$ cat config.mk
export PLATFORM = ihp-sg13g2
export DESIGN_NAME = zn_csa_flat
export DESIGN_NICKNAME = d
export VERILOG_FILES = /design/src/rtl/zn_csa_if.sv /design/src/rtl/zn_csa.sv /design/src/flat_wrapper.sv
export SDC_FILE = /design/constraint.sdc
export NUM_CORES = 1
export LEC_CHECK = 0
export ABC_AREA = 1
export ABC_CLOCK_PERIOD_IN_PS = 1830
export BUFFER_PORTS_ARGS = -buffer_cell sg13g2_buf_2
export CAP_MARGIN = 20
export CORE_AREA = 24 24 87 90
export DETAILED_ROUTE_END_ITERATION = 8
export DIE_AREA = 0 0 111 114
export PLACE_DENSITY = 0.56
export SLEW_MARGIN = 25
export SYNTH_ARGS = -nofsm -noshare
export SYNTH_HDL_FRONTEND = slang
export SYNTH_SLANG_ARGS = --single-unit
export TNS_END_PERCENT = 30
$ cat constraint.sdc
create_clock -name clk -period 1.83 [get_ports clk]
set_input_delay 0.549 -clock clk [delete_from_list [all_inputs] [get_ports clk]]
set_output_delay 0.549 -clock clk [all_outputs]
set_load 0.01 [all_outputs]
$ cat src/rtl/zn_csa_if.sv
// Operand/result bundle for the zn_csa carry-select adder.
// The master drives operands and carry-in; the slave returns the registered sum.
interface zn_csa_if #(
  parameter int WIDTH = 8
);
  logic [WIDTH-1:0] a;
  logic [WIDTH-1:0] b;
  logic             c_in;
  logic [WIDTH-1:0] sum;
  logic             c_out;

  modport master (output a, b, c_in, input  sum, c_out);
  modport slave  (input  a, b, c_in, output sum, c_out);
endinterface

$ cat src/rtl/zn_csa.sv
// Registered carry-select adder: {c_out,sum} = a + b + c_in, one cycle of latency.
// Block 0 ripples from c_in; each upper block precomputes both carry-in cases and muxes.
module zn_csa #(
  parameter int WIDTH = 8,
  parameter int BLOCK = 4
) (
  input  logic     clk,
  input  logic     rst,
  zn_csa_if.slave  bus
);

  localparam int NBLK = WIDTH / BLOCK;

  logic [WIDTH-1:0] sum_d, sum_q;
  logic             c_out_d, c_out_q;

  // Block-local scratch used while walking the blocks in the loop below.
  logic             blk_c;
  logic [BLOCK:0]   r0, r1, r_sel;

  // Ripple-carry chain of full adders; returns {carry_out, sum}.
  function automatic logic [BLOCK:0] ripple(input logic [BLOCK-1:0] x,
                                            input logic [BLOCK-1:0] y,
                                            input logic             ci);
    logic             c;
    logic [BLOCK-1:0] s;
    c = ci;
    s = '0;
    for (int j = 0; j < BLOCK; j++) begin
      s[j] = x[j] ^ y[j] ^ c;
      c    = (x[j] & y[j]) | (c & (x[j] ^ y[j]));
    end
    return {c, s};
  endfunction

  always_comb begin
    // NOTE: every variable gets a default before any branch, so no path leaves
    // a value held and no latch is inferred.
    sum_d   = '0;
    c_out_d = 1'b0;
    blk_c   = bus.c_in;
    r0      = '0;
    r1      = '0;
    r_sel   = '0;
    for (int i = 0; i < NBLK; i++) begin
      if (i == 0) begin
        r_sel = ripple(bus.a[0 +: BLOCK], bus.b[0 +: BLOCK], bus.c_in);
      end else begin
        // Both candidate results are ready before the lower block's carry arrives.
        r0    = ripple(bus.a[i*BLOCK +: BLOCK], bus.b[i*BLOCK +: BLOCK], 1'b0);
        r1    = ripple(bus.a[i*BLOCK +: BLOCK], bus.b[i*BLOCK +: BLOCK], 1'b1);
        r_sel = blk_c ? r1 : r0;
      end
      sum_d[i*BLOCK +: BLOCK] = r_sel[BLOCK-1:0];
      blk_c                   = r_sel[BLOCK];
    end
    c_out_d = blk_c;
  end

  always_ff @(posedge clk) begin
    // NOTE: state registers use non-blocking assignments so every flop samples
    // pre-edge values regardless of statement order.
    if (rst) begin
      sum_q   <= '0;
      c_out_q <= 1'b0;
    end else begin
      sum_q   <= sum_d;
      c_out_q <= c_out_d;
    end
  end

  assign bus.sum   = sum_q;
  assign bus.c_out = c_out_q;

endmodule

$ cat src/flat_wrapper.sv
// flat-port wrapper written by rule: the top's interface ports become plain ports
module zn_csa_flat 
#(
  parameter int WIDTH = 8,
  parameter int BLOCK = 4
)
  (clk, rst, bus_a, bus_b, bus_c_in, bus_sum, bus_c_out);
  zn_csa_if #(.WIDTH(WIDTH)) bus_i ();
  input  logic clk;
  input  logic rst;
  input wire logic [$bits(bus_i.a)-1:0] bus_a;
  input wire logic [$bits(bus_i.b)-1:0] bus_b;
  input wire logic [$bits(bus_i.c_in)-1:0] bus_c_in;
  output wire logic [$bits(bus_i.sum)-1:0] bus_sum;
  output wire logic [$bits(bus_i.c_out)-1:0] bus_c_out;
  assign bus_i.a = bus_a;
  assign bus_i.b = bus_b;
  assign bus_i.c_in = bus_c_in;
  assign bus_sum = bus_i.sum;
  assign bus_c_out = bus_i.c_out;
  zn_csa #(.WIDTH(WIDTH), .BLOCK(BLOCK)) u_core (.clk(clk), .rst(rst), .bus(bus_i));
endmodule
### Word level (Yosys, flattened, before mapping)

Index checks and enable logic that the tools add are counted.

* add/subtract/negate cells: 0
* multiply operators: 0
* div/mod/pow operators: 0
* magnitude comparators: 0
* equal/unequal tests: 0
* shift operators: 0
* muxes and demuxes: 1
* bitwise gates (word level): 48
* reductions and logical operators: 0

Operators with widths (count)
* $and 1x1->1: 18
* $xor 1x1->1: 18
* $or 1x1->1: 11
* $mux 5: 1
* $not 1->1: 1

* bits in registers: 9
* bits in latches: 0
* memory bits (writable): 0
* ROM bits: 0
* bits of input ports: 19
* memories: 0

### Longest topological paths before layout

Gate-level depths: netlist of the first run.

* depth in word-level cells: 10
* depth in mapped cells: 17
* depth with buffers taken out: 17

### Worst setup path after synthesis of the first run

Ideal clock, no wire load.

* path kind: input-to-reg
* from: in bus_c_in
* to: reg u_core.sum_q[7] (netlist: u_core.bus.sum[7])
* library setup time: 0.119 ns
* arrival: 1.356 ns
* data required time: 1.711 ns
* setup slack: 0.355 ns
* stages: 17
* buffers on the path: 0
* cell sequence: inv_4 -> o21ai_1 -> nand2_2 -> nand2_2 -> nand2_2 -> nand2_2 -> nand2_2 -> nand2_2 -> nand2_2 -> nand2_2 -> nand2_2 -> nand2_2 -> nand2_2 -> nand2_2 -> nand2_2 -> nand2_2 -> nor2_2

* cells in the longest elaborated chain, start to end: 9

Ends and longest elaborated chain
* start: declaration: line flat_wrapper.sv:13 `input wire logic [$bits(bus_i.c_in)-1:0] bus_c_in;`
* $and 1x1->1: line zn_csa.sv:31 `c = (x[j] & y[j]) | (c & (x[j] ^ y[j]));`
* $or 1x1->1: line zn_csa.sv:31
* $and 1x1->1: line zn_csa.sv:31
* $or 1x1->1: line zn_csa.sv:31
* $and 1x1->1: line zn_csa.sv:31
* $or 1x1->1: line zn_csa.sv:31
* $and 1x1->1: line zn_csa.sv:31
* $or 1x1->1: line zn_csa.sv:31
* $mux 5: line zn_csa.sv:52 `r_sel = blk_c ? r1 : r0;`
* end signal: assignment: line zn_csa.sv:67 `sum_q <= sum_d;`
* end: declaration: line zn_csa.sv:14 `logic [WIDTH-1:0] sum_d, sum_q;`

No other way between the ends.
A chain may end at the register's enable or synchronous reset.

### Worst setup path in the final report of the first run

* from: in bus_a[0]
* to: reg u_core.sum_q[7] (netlist: u_core.bus.sum[7])

* cells in the longest elaborated chain, start to end: 10
* elaborated cells between the ends (all ways): 11
* those cells by class: mux: 1; bitwise: 10

Ends and longest elaborated chain
* start: declaration: line flat_wrapper.sv:11 `input wire logic [$bits(bus_i.a)-1:0] bus_a;`
* $xor 1x1->1: line zn_csa.sv:31
* $and 1x1->1: line zn_csa.sv:31
* $or 1x1->1 *: line zn_csa.sv:31
* $and 1x1->1 *: line zn_csa.sv:31
* $or 1x1->1 *: line zn_csa.sv:31
* $and 1x1->1 *: line zn_csa.sv:31
* $or 1x1->1 *: line zn_csa.sv:31
* $and 1x1->1 *: line zn_csa.sv:31
* $or 1x1->1 *: line zn_csa.sv:31
* $mux 5 *: line zn_csa.sv:52

Mark *: on every way between the ends. The rest lies on a longest branch, timed or not.

==> reports/results.ini, run 1 <==
[status]
status=finished, final reports clean

[clock_network]
clock-root-buffer=buf_2
clk_pin_slew_ns=0.05
clkSinkCount=9
ctsHoldBuffers=0
cts_resized=0
h-tree-depth=1
cts_tree=built
clk_path_buf_depth=2
cts_buffers=3
postCtsSetupBuffers=0

[detailed_routing]
wl_metal3_um=932
vias=443
wl_per_cell_um=19.1
vias_per_cell=4.43
dr.pass1.iters=2
ant_nets=0
drcViolationCount=0
wirelength_metal2_um=956
routed_wirelength_um=1910
wl_metal4_um=18
drt_iter0_drc=13

[worst_hold_path]
min_to=u_core.bus.c_out$_SDFF_PP0_
hold_path_class=in -> reg
hold_path_depth=2
hold_start=rst

[timing]
max_slew_margin_pct=94.4
hold_viol_final=0
worstMarginPinSlew_ns=0.141
rsz0062_at_grt=false
finalSetupViolations=0
timing.final.crit_share_pct=80.3
fmax_mhz=681
period_needed_ns=1.47
drv_fanout=0
slew_violations=0
fin_tns_setup_ns=0

[pwr]
ir_worst_vdd_v=0.00105
p_per_area_mw_per_mm2=349
power_switching_w=0.0000899
p_sw_share_pct=19.8
power.internal_w=0.000365
p_leak_nw=158
clkPwrFrac_pct=16.5
combinationalPowerShare_pct=19.8
power_frac_seq_pct=63.8

[logic_synthesis]
postSynthCellCount=61
muxShareOfSynthArea_pct=0
synth_xor_area_share_pct=10.5
ys.flop_type=dfrbpq_1
netlist.area_leader.share_pct=45.6
synth-seq-cells=9
synthTopCellsByArea=dfrbpq_1 46%, nand2_2 16%, xor2_1 11%
synth_comb_area_leader=simple AND/OR/NAND/NOR gates
ys_types=14
seq_area_frac_synth_pct=45.6
ys_top_cells_by_count=14 x nand2_2, 9 x dfrbpq_1, 8 x nand2_1, 8 x o21ai_1, 7 x xor2_1
synth.most_common_cell=nand2_2
ys_warn_count=1
avgSynthCellArea_sq_um=15.9
yosys.area.top_type=dfrbpq_1
syn-cell-area_sq_um=967
synth_compound_area_share_pct=9.94
synthSimpleGateAreaFrac_pct=31.3

[layout]
drive_gt1_share_pct=49.0
finalInstanceArea_sq_mm=0.00130
layout.nets=120
syn_to_final_growth_pct=34.7
n_fill_cell=273
antennaDiodeCount=0

[floorplanning]
tapcell.inserted=0
fp.dieH_um=114
initial_core_util_pct=25.4
die_w_um=111
rows=16
fp.dieArea_sq_mm=0.0127
coreArea_sq_mm=0.00380
pin_count=28

[grt]
grt_max_degree=9
metal3_usage_pct=4.01
gr-usage-metal4_pct=0
grt_pass1_vias=497
grt.total_usage_pct=2.28
grt_pass1_wl_um=3000
grt.metal2_usage_pct=5.24
antenna_found_initial=0
overflow=0
top_usage_layer=Metal2

[setup_path]
cp_max_fo=2
critPathRequiredTime_ns=1.88
critical-path-slowest-cell=o21ai_1
crit_path_start_kind=input pin
critPathCaptureType=flop
cp_common_cell=nand2_2
critical_path_class=in -> reg
worst-path-buf-inv=1
cpPeakStageDelay_ns=0.13
cp.arrival_ns=1.51
crit_chain=buf_2 -> nor2_2 -> o21ai_1 -> nand2_2 -> nand2_2 -> nand2_2 -> nand2_2 -> nand2_2 -> nand2_2 -> nand2_2 -> nand2_2 -> nand2_2 -> nand2_2 -> nand2_2 -> nand2_2 -> nand2_2 -> nand2_2 -> nor2_2
cp_top_family=simple AND/OR/NAND/NOR gates

[place]
dp_hpwl_um=1700
postPlaceCellArea_sq_mm=0.00127
gp_routability_congestion=0.550
portBuffers=27

[flow_run]
max_cap_viol_count=0

cell type report:
cell class / instances / area [sq um] / area share (%)
Clock buffer: 3 / 27.2 / 2.09
Sequential cell: 9 / 441 / 33.8
Multi-Input combinational cell: 49 / 501 / 38.4
Timing Repair Buffer: 27 / 245 / 18.8
Inverter: 2 / 18.1 / 1.39
Tie cell: 9 / 65.3 / 5.01
Clock inverter: 1 / 5.44 / 0.418
kinds of logic after synthesis:
group,Yosys count
other,1
and+or+nand+nor,32
DFF,9
buffers and inverters,2
AOI/OAI and AO/OA,10
xor gates and xnor gates,7
metal layers:
layer | up-vias | share of wire (%)
Metal1 | 268 | -
Metal3 | 2 | 49
Metal5 | - | 0
Metal2 | 173 | 50
Metal4 | 0 | 0.94
how the worst max path moves through the flow:
| stage | startpoint | end | slack (ns) | cells past startpoint |
|---|---|---|---|---|
| after CTS | bus_a[0] | u_core.bus.sum[7]$_SDFF_PP0_ | 0.37 | 18 |
| after global routing | bus_a[0] | u_core.bus.c_out$_SDFF_PP0_ | 0.23 | 17 |
| after detailed placement | bus_a[0] | u_core.bus.sum[7]$_SDFF_PP0_ | 0.20 | 18 |
| final | bus_a[0] | u_core.bus.sum[7]$_SDFF_PP0_ | 0.36 | 18 |
| after global placement | bus_c_in | u_core.bus.sum[7]$_SDFF_PP0_ | 0.21 | 18 |
| after floorplan | bus_c_in | u_core.bus.sum[7]$_SDFF_PP0_ | 0.36 | 17 |
stage by stage:
| stage | worst slack, ns | total power [W] | util [%] | instances | hold WS, ns |
|---|---|---|---|---|---|
| after CTS | 0.368 | 0.000462 | 34.3 | 100 | 0.506 |
| after global routing | 0.227 | 0.000481 | 34.3 | 100 | 0.501 |
| after global placement | 0.213 | 0.000384 | 33.4 | 96 | 0.676 |
| final | 0.361 | 0.000455 | 34.3 | 100 | 0.515 |
| after floorplan | 0.355 | 0.000347 | - | 69 | 0.599 |
| after detailed placement | 0.199 | 0.000386 | 33.4 | 96 | 0.683 |
state kept, by name, indices dropped and copies added, names as in the netlist:
name and cells:
u_core.bus.c_out 1, u_core.bus.sum 8
power groups by stage:
stage | Sequential (W) | Combinational (W) | Clock [W]
after floorplan | 0.000299 | 0.0000483 | 0
after global placement | 0.000294 | 0.0000902 | 0
after detailed placement | 0.000294 | 0.0000916 | 0
after CTS | 0.000290 | 0.0000918 | 0.0000802
after global routing | 0.000290 | 0.000102 | 0.0000882
final | 0.000290 | 0.0000899 | 0.0000749
placed cells by master, fill, tap and decap left out:
cell      count
buf_2        30
nand2_2      14
dfrbpq_1      9
tiehi         9
nand2_1       8
o21ai_1       8
xor2_1        7
nor2b_1       6
nor2_2        2
inv_4         1
a21oi_2       1
inv_2         1
nor2_1        1
nand2b_1      1
a21oi_1       1
inv_1         1
(Power assumes the default switching activity.)
==> inputs of run 2 (changes only) <==
Settings changed: ABC_CLOCK_PERIOD_IN_PS 1830 to 1400.
Clock period 1.83 ns to 1.4 ns, I/O delays scaled along.
==> reports/results.ini, run 2 (synthesized netlist as in run 1, its figures left out) <==
[timing]
layout_setup_ws_ns=0.0821  ; was 0.361 ns
rsz0062_at_grt=true  ; was false
hold_viol_final=0  ; unchanged
fmax_mhz=759
period_needed_ns=1.32
max_slew_margin_pct=94.2  ; was 94.4%
timing.final.crit_share_pct=94.1
drv_fanout=0  ; unchanged
finalSetupViolations=0  ; unchanged
worstMarginPinSlew_ns=0.145  ; was 0.141 ns
slew_violations=0  ; unchanged

[detailed_routing]
dr.pass1.iters=4  ; was 2
wl_per_cell_um=17.8  ; was 19.1 um
ant_nets=0  ; unchanged
wl_metal3_um=949  ; was 932 um
routed_wirelength_um=1990  ; was 1910 um
vias_per_cell=4.28  ; was 4.43
drt_iter0_drc=12  ; was 13
vias=479  ; was 443
wirelength_metal2_um=1040  ; was 956 um
wl_metal4_um=2  ; was 18 um
drcViolationCount=0  ; unchanged

[pwr]
p_sw_share_pct=20.4  ; was 19.8%
p_per_area_mw_per_mm2=429  ; was 349 mW/mm^2
power.internal_w=0.000491  ; was 0.000365 W
clkPwrFrac_pct=16.7  ; was 16.5%
finalPower_w=0.000618  ; was 0.000455 W
combinationalPowerShare_pct=22.0  ; was 19.8%
ir_worst_vdd_v=0.00224  ; was 0.00105 V
power_frac_seq_pct=61.4  ; was 63.8%
power_switching_w=0.000126  ; was 0.0000899 W
p_leak_nw=155  ; was 158 nW

[layout]
final_common_cell=buf_2  ; unchanged
layout.nets=132  ; was 120
final_cell_mix=28 x buf_2, 14 x nand2_2, 12 x buf_1, 9 x dfrbpq_1, 9 x tiehi  ; was 30 x buf_2, 14 x nand2_2, 9 x dfrbpq_1, 9 x tiehi
drive_gt1_share_pct=43.8  ; was 49.0%
largest_register_ffs=8  ; unchanged
finalInstanceArea_sq_mm=0.00144  ; was 0.00130 sq mm
final_util_pct=37.9  ; was 34.3%
syn_to_final_growth_pct=49.0  ; was 34.7%
n_fill_cell=254  ; was 273
antennaDiodeCount=0  ; unchanged

[clock_network]
postCtsSetupBuffers=0  ; unchanged
cts_tree=built  ; unchanged
clk_path_buf_depth=2  ; unchanged
cts_resized=0  ; unchanged
clkSinkCount=9  ; unchanged
clk_pin_slew_ns=0.06  ; was 0.05 ns
h-tree-depth=1  ; unchanged
clock-root-buffer=buf_2  ; unchanged
cts_buffers=3  ; unchanged
ctsHoldBuffers=0  ; unchanged

[setup_path]
cp.arrival_ns=1.37  ; was 1.51 ns
critPathCaptureType=flop  ; unchanged
critPathRequiredTime_ns=1.45  ; was 1.88 ns
cp_max_fo=2  ; unchanged
crit_path_start_kind=input pin  ; unchanged
critical_path_class=in -> reg  ; unchanged

[place]
gp_routability_congestion=0.550  ; about the same
postPlaceCellArea_sq_mm=0.00136  ; was 0.00127 sq mm
pre_cts_ws_ns=-0.0979  ; was 0.199 ns
dp_hpwl_um=1760  ; was 1700 um
portBuffers=27  ; unchanged

[grt]
grt.total_usage_pct=2.31  ; was 2.28%
grt_pass1_vias=509  ; was 497
grt_pass1_wl_um=3000  ; about the same
antenna_found_initial=0  ; unchanged
grt_max_degree=9  ; unchanged
overflow=0  ; unchanged

[status]
status=finished, final reports clean  ; unchanged

[floorplanning]
die_w_um=111  ; unchanged
tapcell.inserted=0  ; unchanged
coreArea_sq_mm=0.00380  ; unchanged
pin_count=28  ; unchanged
fp.dieArea_sq_mm=0.0127  ; unchanged
initial_core_util_pct=25.4  ; unchanged
fp.dieH_um=114  ; unchanged
rows=16  ; unchanged

[flow_run]
max_cap_viol_count=0  ; unchanged

[worst_hold_path]
hold_path_class=in -> reg  ; unchanged

## run 2: changes by cell type in the layout (fill, tap and decap cells not counted)
cell	delta
buf_2	-2
buf_8	+1
buf_16	+1
buf_1	+12
## run 2: final timing paths
check / startpoint / end / slack (ns) / cells past startpoint
max: bus_b[0] / u_core.bus.sum[7]$_SDFF_PP0_ / 0.08 / 18
min: rst / u_core.bus.c_out$_SDFF_PP0_ / 0.37 / 2
## run 2: per-layer routing
metal / GRT usage (%) / share of wire (%) / vias up
Metal5: 0 / 0 / -
Metal4: 0 / 0.10 / 0
Metal3: 4.04 / 48 / 2
Metal2: 5.36 / 52 / 185
Metal1: - / - / 292
## run 2: power by group through the flow
stage	Combinational [W]	Sequential [W]	Clock (W)
after floorplan	0.0000631	0.000390	0
after global placement	0.000129	0.000384	0
after detailed placement	0.000131	0.000384	0
after CTS	0.000132	0.000379	0.000108
after global routing	0.000152	0.000379	0.000122
final	0.000136	0.000379	0.000103
## run 2: layout make-up
class | instances | area [sq um] | area share, %
Sequential cell | 9 | 441 | 30.6
Multi-Input combinational cell | 49 | 501 | 34.8
Timing Repair Buffer | 39 | 383 | 26.6
Inverter | 2 | 18.1 | 1.26
Clock inverter | 1 | 5.44 | 0.378
Tie cell | 9 | 65.3 | 4.53
Clock buffer | 3 | 27.2 | 1.89
## run 2: critical path, cell delays in order
cell and delay, ns:
buf_16 0.05, nor2_2 0.03, o21ai_1 0.14, nand2_2 0.09
nand2_2 0.04, nand2_2 0.05, nand2_2 0.04, nand2_2 0.05
nand2_2 0.04, nand2_2 0.05, nand2_2 0.04, nand2_2 0.05
nand2_2 0.04, nand2_2 0.05, nand2_2 0.04, nand2_2 0.06
nand2_2 0.04, nor2_2 0.03
## run 2: stage by stage
step	TNS (ns)	hold slack, ns	cells
6_report	0	0.374	112
3_3_place_gp	-0.190	0.550	108
4_1_cts	0	0.370	112
5_1_grt	-0.0416	0.363	112
3_5_place_dp	-0.253	0.549	108
2_1_floorplan	0	0.470	69
==> inputs of run 3 (changes only) <==
Settings changed: CORE_AREA 24 24 87 90 to not set, CORE_MARGIN set to 24, CORE_UTILIZATION set to 25, DIE_AREA 0 0 111 114 to not set.
==> reports/results.ini, run 3 (synthesized netlist as in run 1, its figures left out) <==
[setup_path]
crit_chain=buf_16 -> nor2_2 -> o21ai_1 -> nand2_2 -> nand2_2 -> nand2_2 -> nand2_2 -> nand2_2 -> nand2_2 -> nand2_2 -> nand2_2 -> nand2_2 -> nand2_2 -> nand2_2 -> nand2_2 -> nand2_2 -> a21oi_2  ; was buf_16 -> nor2_2 -> o21ai_1 -> nand2_2 -> nand2_2 -> nand2_2 -> nand2_2 -> nand2_2 -> nand2_2 -> nand2_2 -> nand2_2 -> nand2_2 -> nand2_2 -> nand2_2 -> nand2_2 -> nand2_2 -> nand2_2 -> nor2_2
critPathCaptureType=flop  ; unchanged
cpPeakStageDelay_ns=0.13  ; was 0.14 ns
crit_path_start_kind=input pin  ; unchanged
critical_path_class=in -> reg  ; unchanged
crit_cells=17  ; was 18
critical-path-slowest-cell=o21ai_1  ; unchanged
cp_top_family=simple AND/OR/NAND/NOR gates  ; unchanged
cp_max_fo=2  ; unchanged
critPathRequiredTime_ns=1.44  ; was 1.45 ns
worst-path-buf-inv=1  ; unchanged
cp.arrival_ns=1.34  ; was 1.37 ns
crit_start=bus_a[0]  ; was bus_b[0]
cp_common_cell=nand2_2  ; unchanged

[layout]
antennaDiodeCount=0  ; unchanged
syn_to_final_growth_pct=49.0  ; unchanged
multi_input_area_sq_um=501  ; unchanged
largest_register_ffs=8  ; unchanged
final_cell_mix=27 x buf_2, 14 x nand2_2, 10 x buf_1, 9 x dfrbpq_1, 9 x tiehi  ; was 28 x buf_2, 14 x nand2_2, 12 x buf_1, 9 x dfrbpq_1, 9 x tiehi
final_common_cell=buf_2  ; unchanged
layout.nets=130  ; was 132
drive_gt1_share_pct=44.5  ; was 43.8%
layout.area.seq_sq_um=441  ; unchanged
n_fill_cell=229  ; was 254

[pwr]
p_leak_nw=138  ; was 155 nW
power_switching_w=0.000123  ; was 0.000126 W
ir_worst_vdd_v=0.00285  ; was 0.00224 V
power_frac_seq_pct=61.7  ; was 61.4%
finalPower_w=0.000615  ; was 0.000618 W
p_per_area_mw_per_mm2=427  ; was 429 mW/mm^2
p_sw_share_pct=20.0  ; was 20.4%
combinationalPowerShare_pct=22.1  ; was 22.0%
power.internal_w=0.000492  ; was 0.000491 W
clkPwrFrac_pct=16.3  ; was 16.7%

[timing]
worstMarginPinSlew_ns=0.135  ; was 0.145 ns
max_slew_margin_pct=94.6  ; was 94.2%
hold_viol_final=0  ; unchanged
drv_fanout=0  ; unchanged
fmax_mhz=767  ; was 759 MHz
slew_violations=0  ; unchanged
finalSetupViolations=0  ; unchanged
period_needed_ns=1.30  ; was 1.32 ns
whs_ns=0.387  ; was 0.374 ns
timing.final.crit_share_pct=93.1  ; was 94.1%
rsz0062_at_grt=true  ; unchanged

[detailed_routing]
top_layer=Metal3  ; was Metal4
wirelength_metal2_um=1030  ; was 1040 um
wl_per_cell_um=18.1  ; was 17.8 um
drt_iter0_drc=25  ; was 12
vias=485  ; was 479
routed_wirelength_um=2000  ; was 1990 um
ant_nets=0  ; unchanged
wl_metal4_um=0  ; was 2 um
wl_metal3_um=963  ; was 949 um
vias_per_cell=4.41  ; was 4.28
drcViolationCount=0  ; unchanged
dr.pass1.iters=4  ; unchanged

[grt]
grt_pass1_vias=504  ; was 509
grt_max_degree=9  ; unchanged
grt_pass1_wl_um=3080  ; was 3000 um
overflow=0  ; unchanged
grt.total_usage_pct=2.42  ; was 2.31%
antenna_found_initial=0  ; unchanged

[floorplanning]
die_w_um=110  ; was 111 um
fp.dieH_um=110  ; was 114 um
rows=15  ; was 16
tapcell.inserted=0  ; unchanged
fp.dieArea_sq_mm=0.0121  ; was 0.0127 sq mm
coreArea_sq_mm=0.00351  ; was 0.00380 sq mm
pin_count=28  ; unchanged
initial_core_util_pct=27.5  ; was 25.4%

[clock_network]
ctsHoldBuffers=0  ; unchanged
clock-root-buffer=buf_2  ; unchanged
clk_path_buf_depth=2  ; unchanged
clkSinkCount=9  ; unchanged
clk_pin_slew_ns=0.05  ; was 0.06 ns
h-tree-depth=1  ; unchanged
cts_buffers=3  ; unchanged
cts_tree=built  ; unchanged
cts_resized=0  ; unchanged
postCtsSetupBuffers=0  ; unchanged

[flow_run]
max_cap_viol_count=0  ; unchanged

[place]
dp_hpwl_um=1750  ; was 1760 um
gp_routability_congestion=0.530  ; was 0.550
portBuffers=27  ; unchanged

[worst_hold_path]
hold_start=rst  ; unchanged
hold_path_depth=2  ; unchanged
hold_path_class=in -> reg  ; unchanged

[status]
status=finished, final reports clean  ; unchanged

run 3: cell type report:
cell class                      instances  area share [%]
Clock buffer                            3            1.89
Timing Repair Buffer                   37            26.6
Multi-Input combinational cell         49            34.8
Tie cell                                9            4.53
Inverter                                2            1.26
Sequential cell                         9            30.6
Clock inverter                          1           0.378
run 3: stage by stage:
| step | cell area, sq um | setup TNS (ns) | utilization (%) | cells | setup slack [ns] |
|---|---|---|---|---|---|
| 6_report | 1440 | 0 | 41.0 | 110 | 0.0963 |
| 5_1_grt | 1440 | -0.0337 | 41.0 | 110 | -0.0254 |
| 4_1_cts | 1380 | 0 | 39.2 | 110 | 0.0827 |
| 3_5_place_dp | 1340 | -0.202 | 38.2 | 106 | -0.0833 |
| 3_3_place_gp | 1340 | -0.142 | 38.2 | 106 | -0.0641 |
| 2_1_floorplan | 1030 | 0 | - | 69 | 0.0543 |
run 3: path summary, 6_finish.rpt:
path                           to  slack, ns
max   u_core.bus.c_out$_SDFF_PP0_        0.1
min   u_core.bus.c_out$_SDFF_PP0_       0.39
run 3: layer usage:
metal   track usage, %  up-vias
Metal2            5.70      198
Metal3            4.15        0
Metal1               -      287
Metal5               0        -
Metal4               0        0
run 3: power groups by stage:
| stage | clock (W) | combinational, W | sequential, W |
|---|---|---|---|
| final | 0.000100 | 0.000136 | 0.000379 |
| after detailed placement | 0 | 0.000129 | 0.000385 |
| after floorplan | 0 | 0.0000631 | 0.000390 |
| after global routing | 0.000120 | 0.000152 | 0.000380 |
| after CTS | 0.000107 | 0.000129 | 0.000379 |
| after global placement | 0 | 0.000128 | 0.000384 |
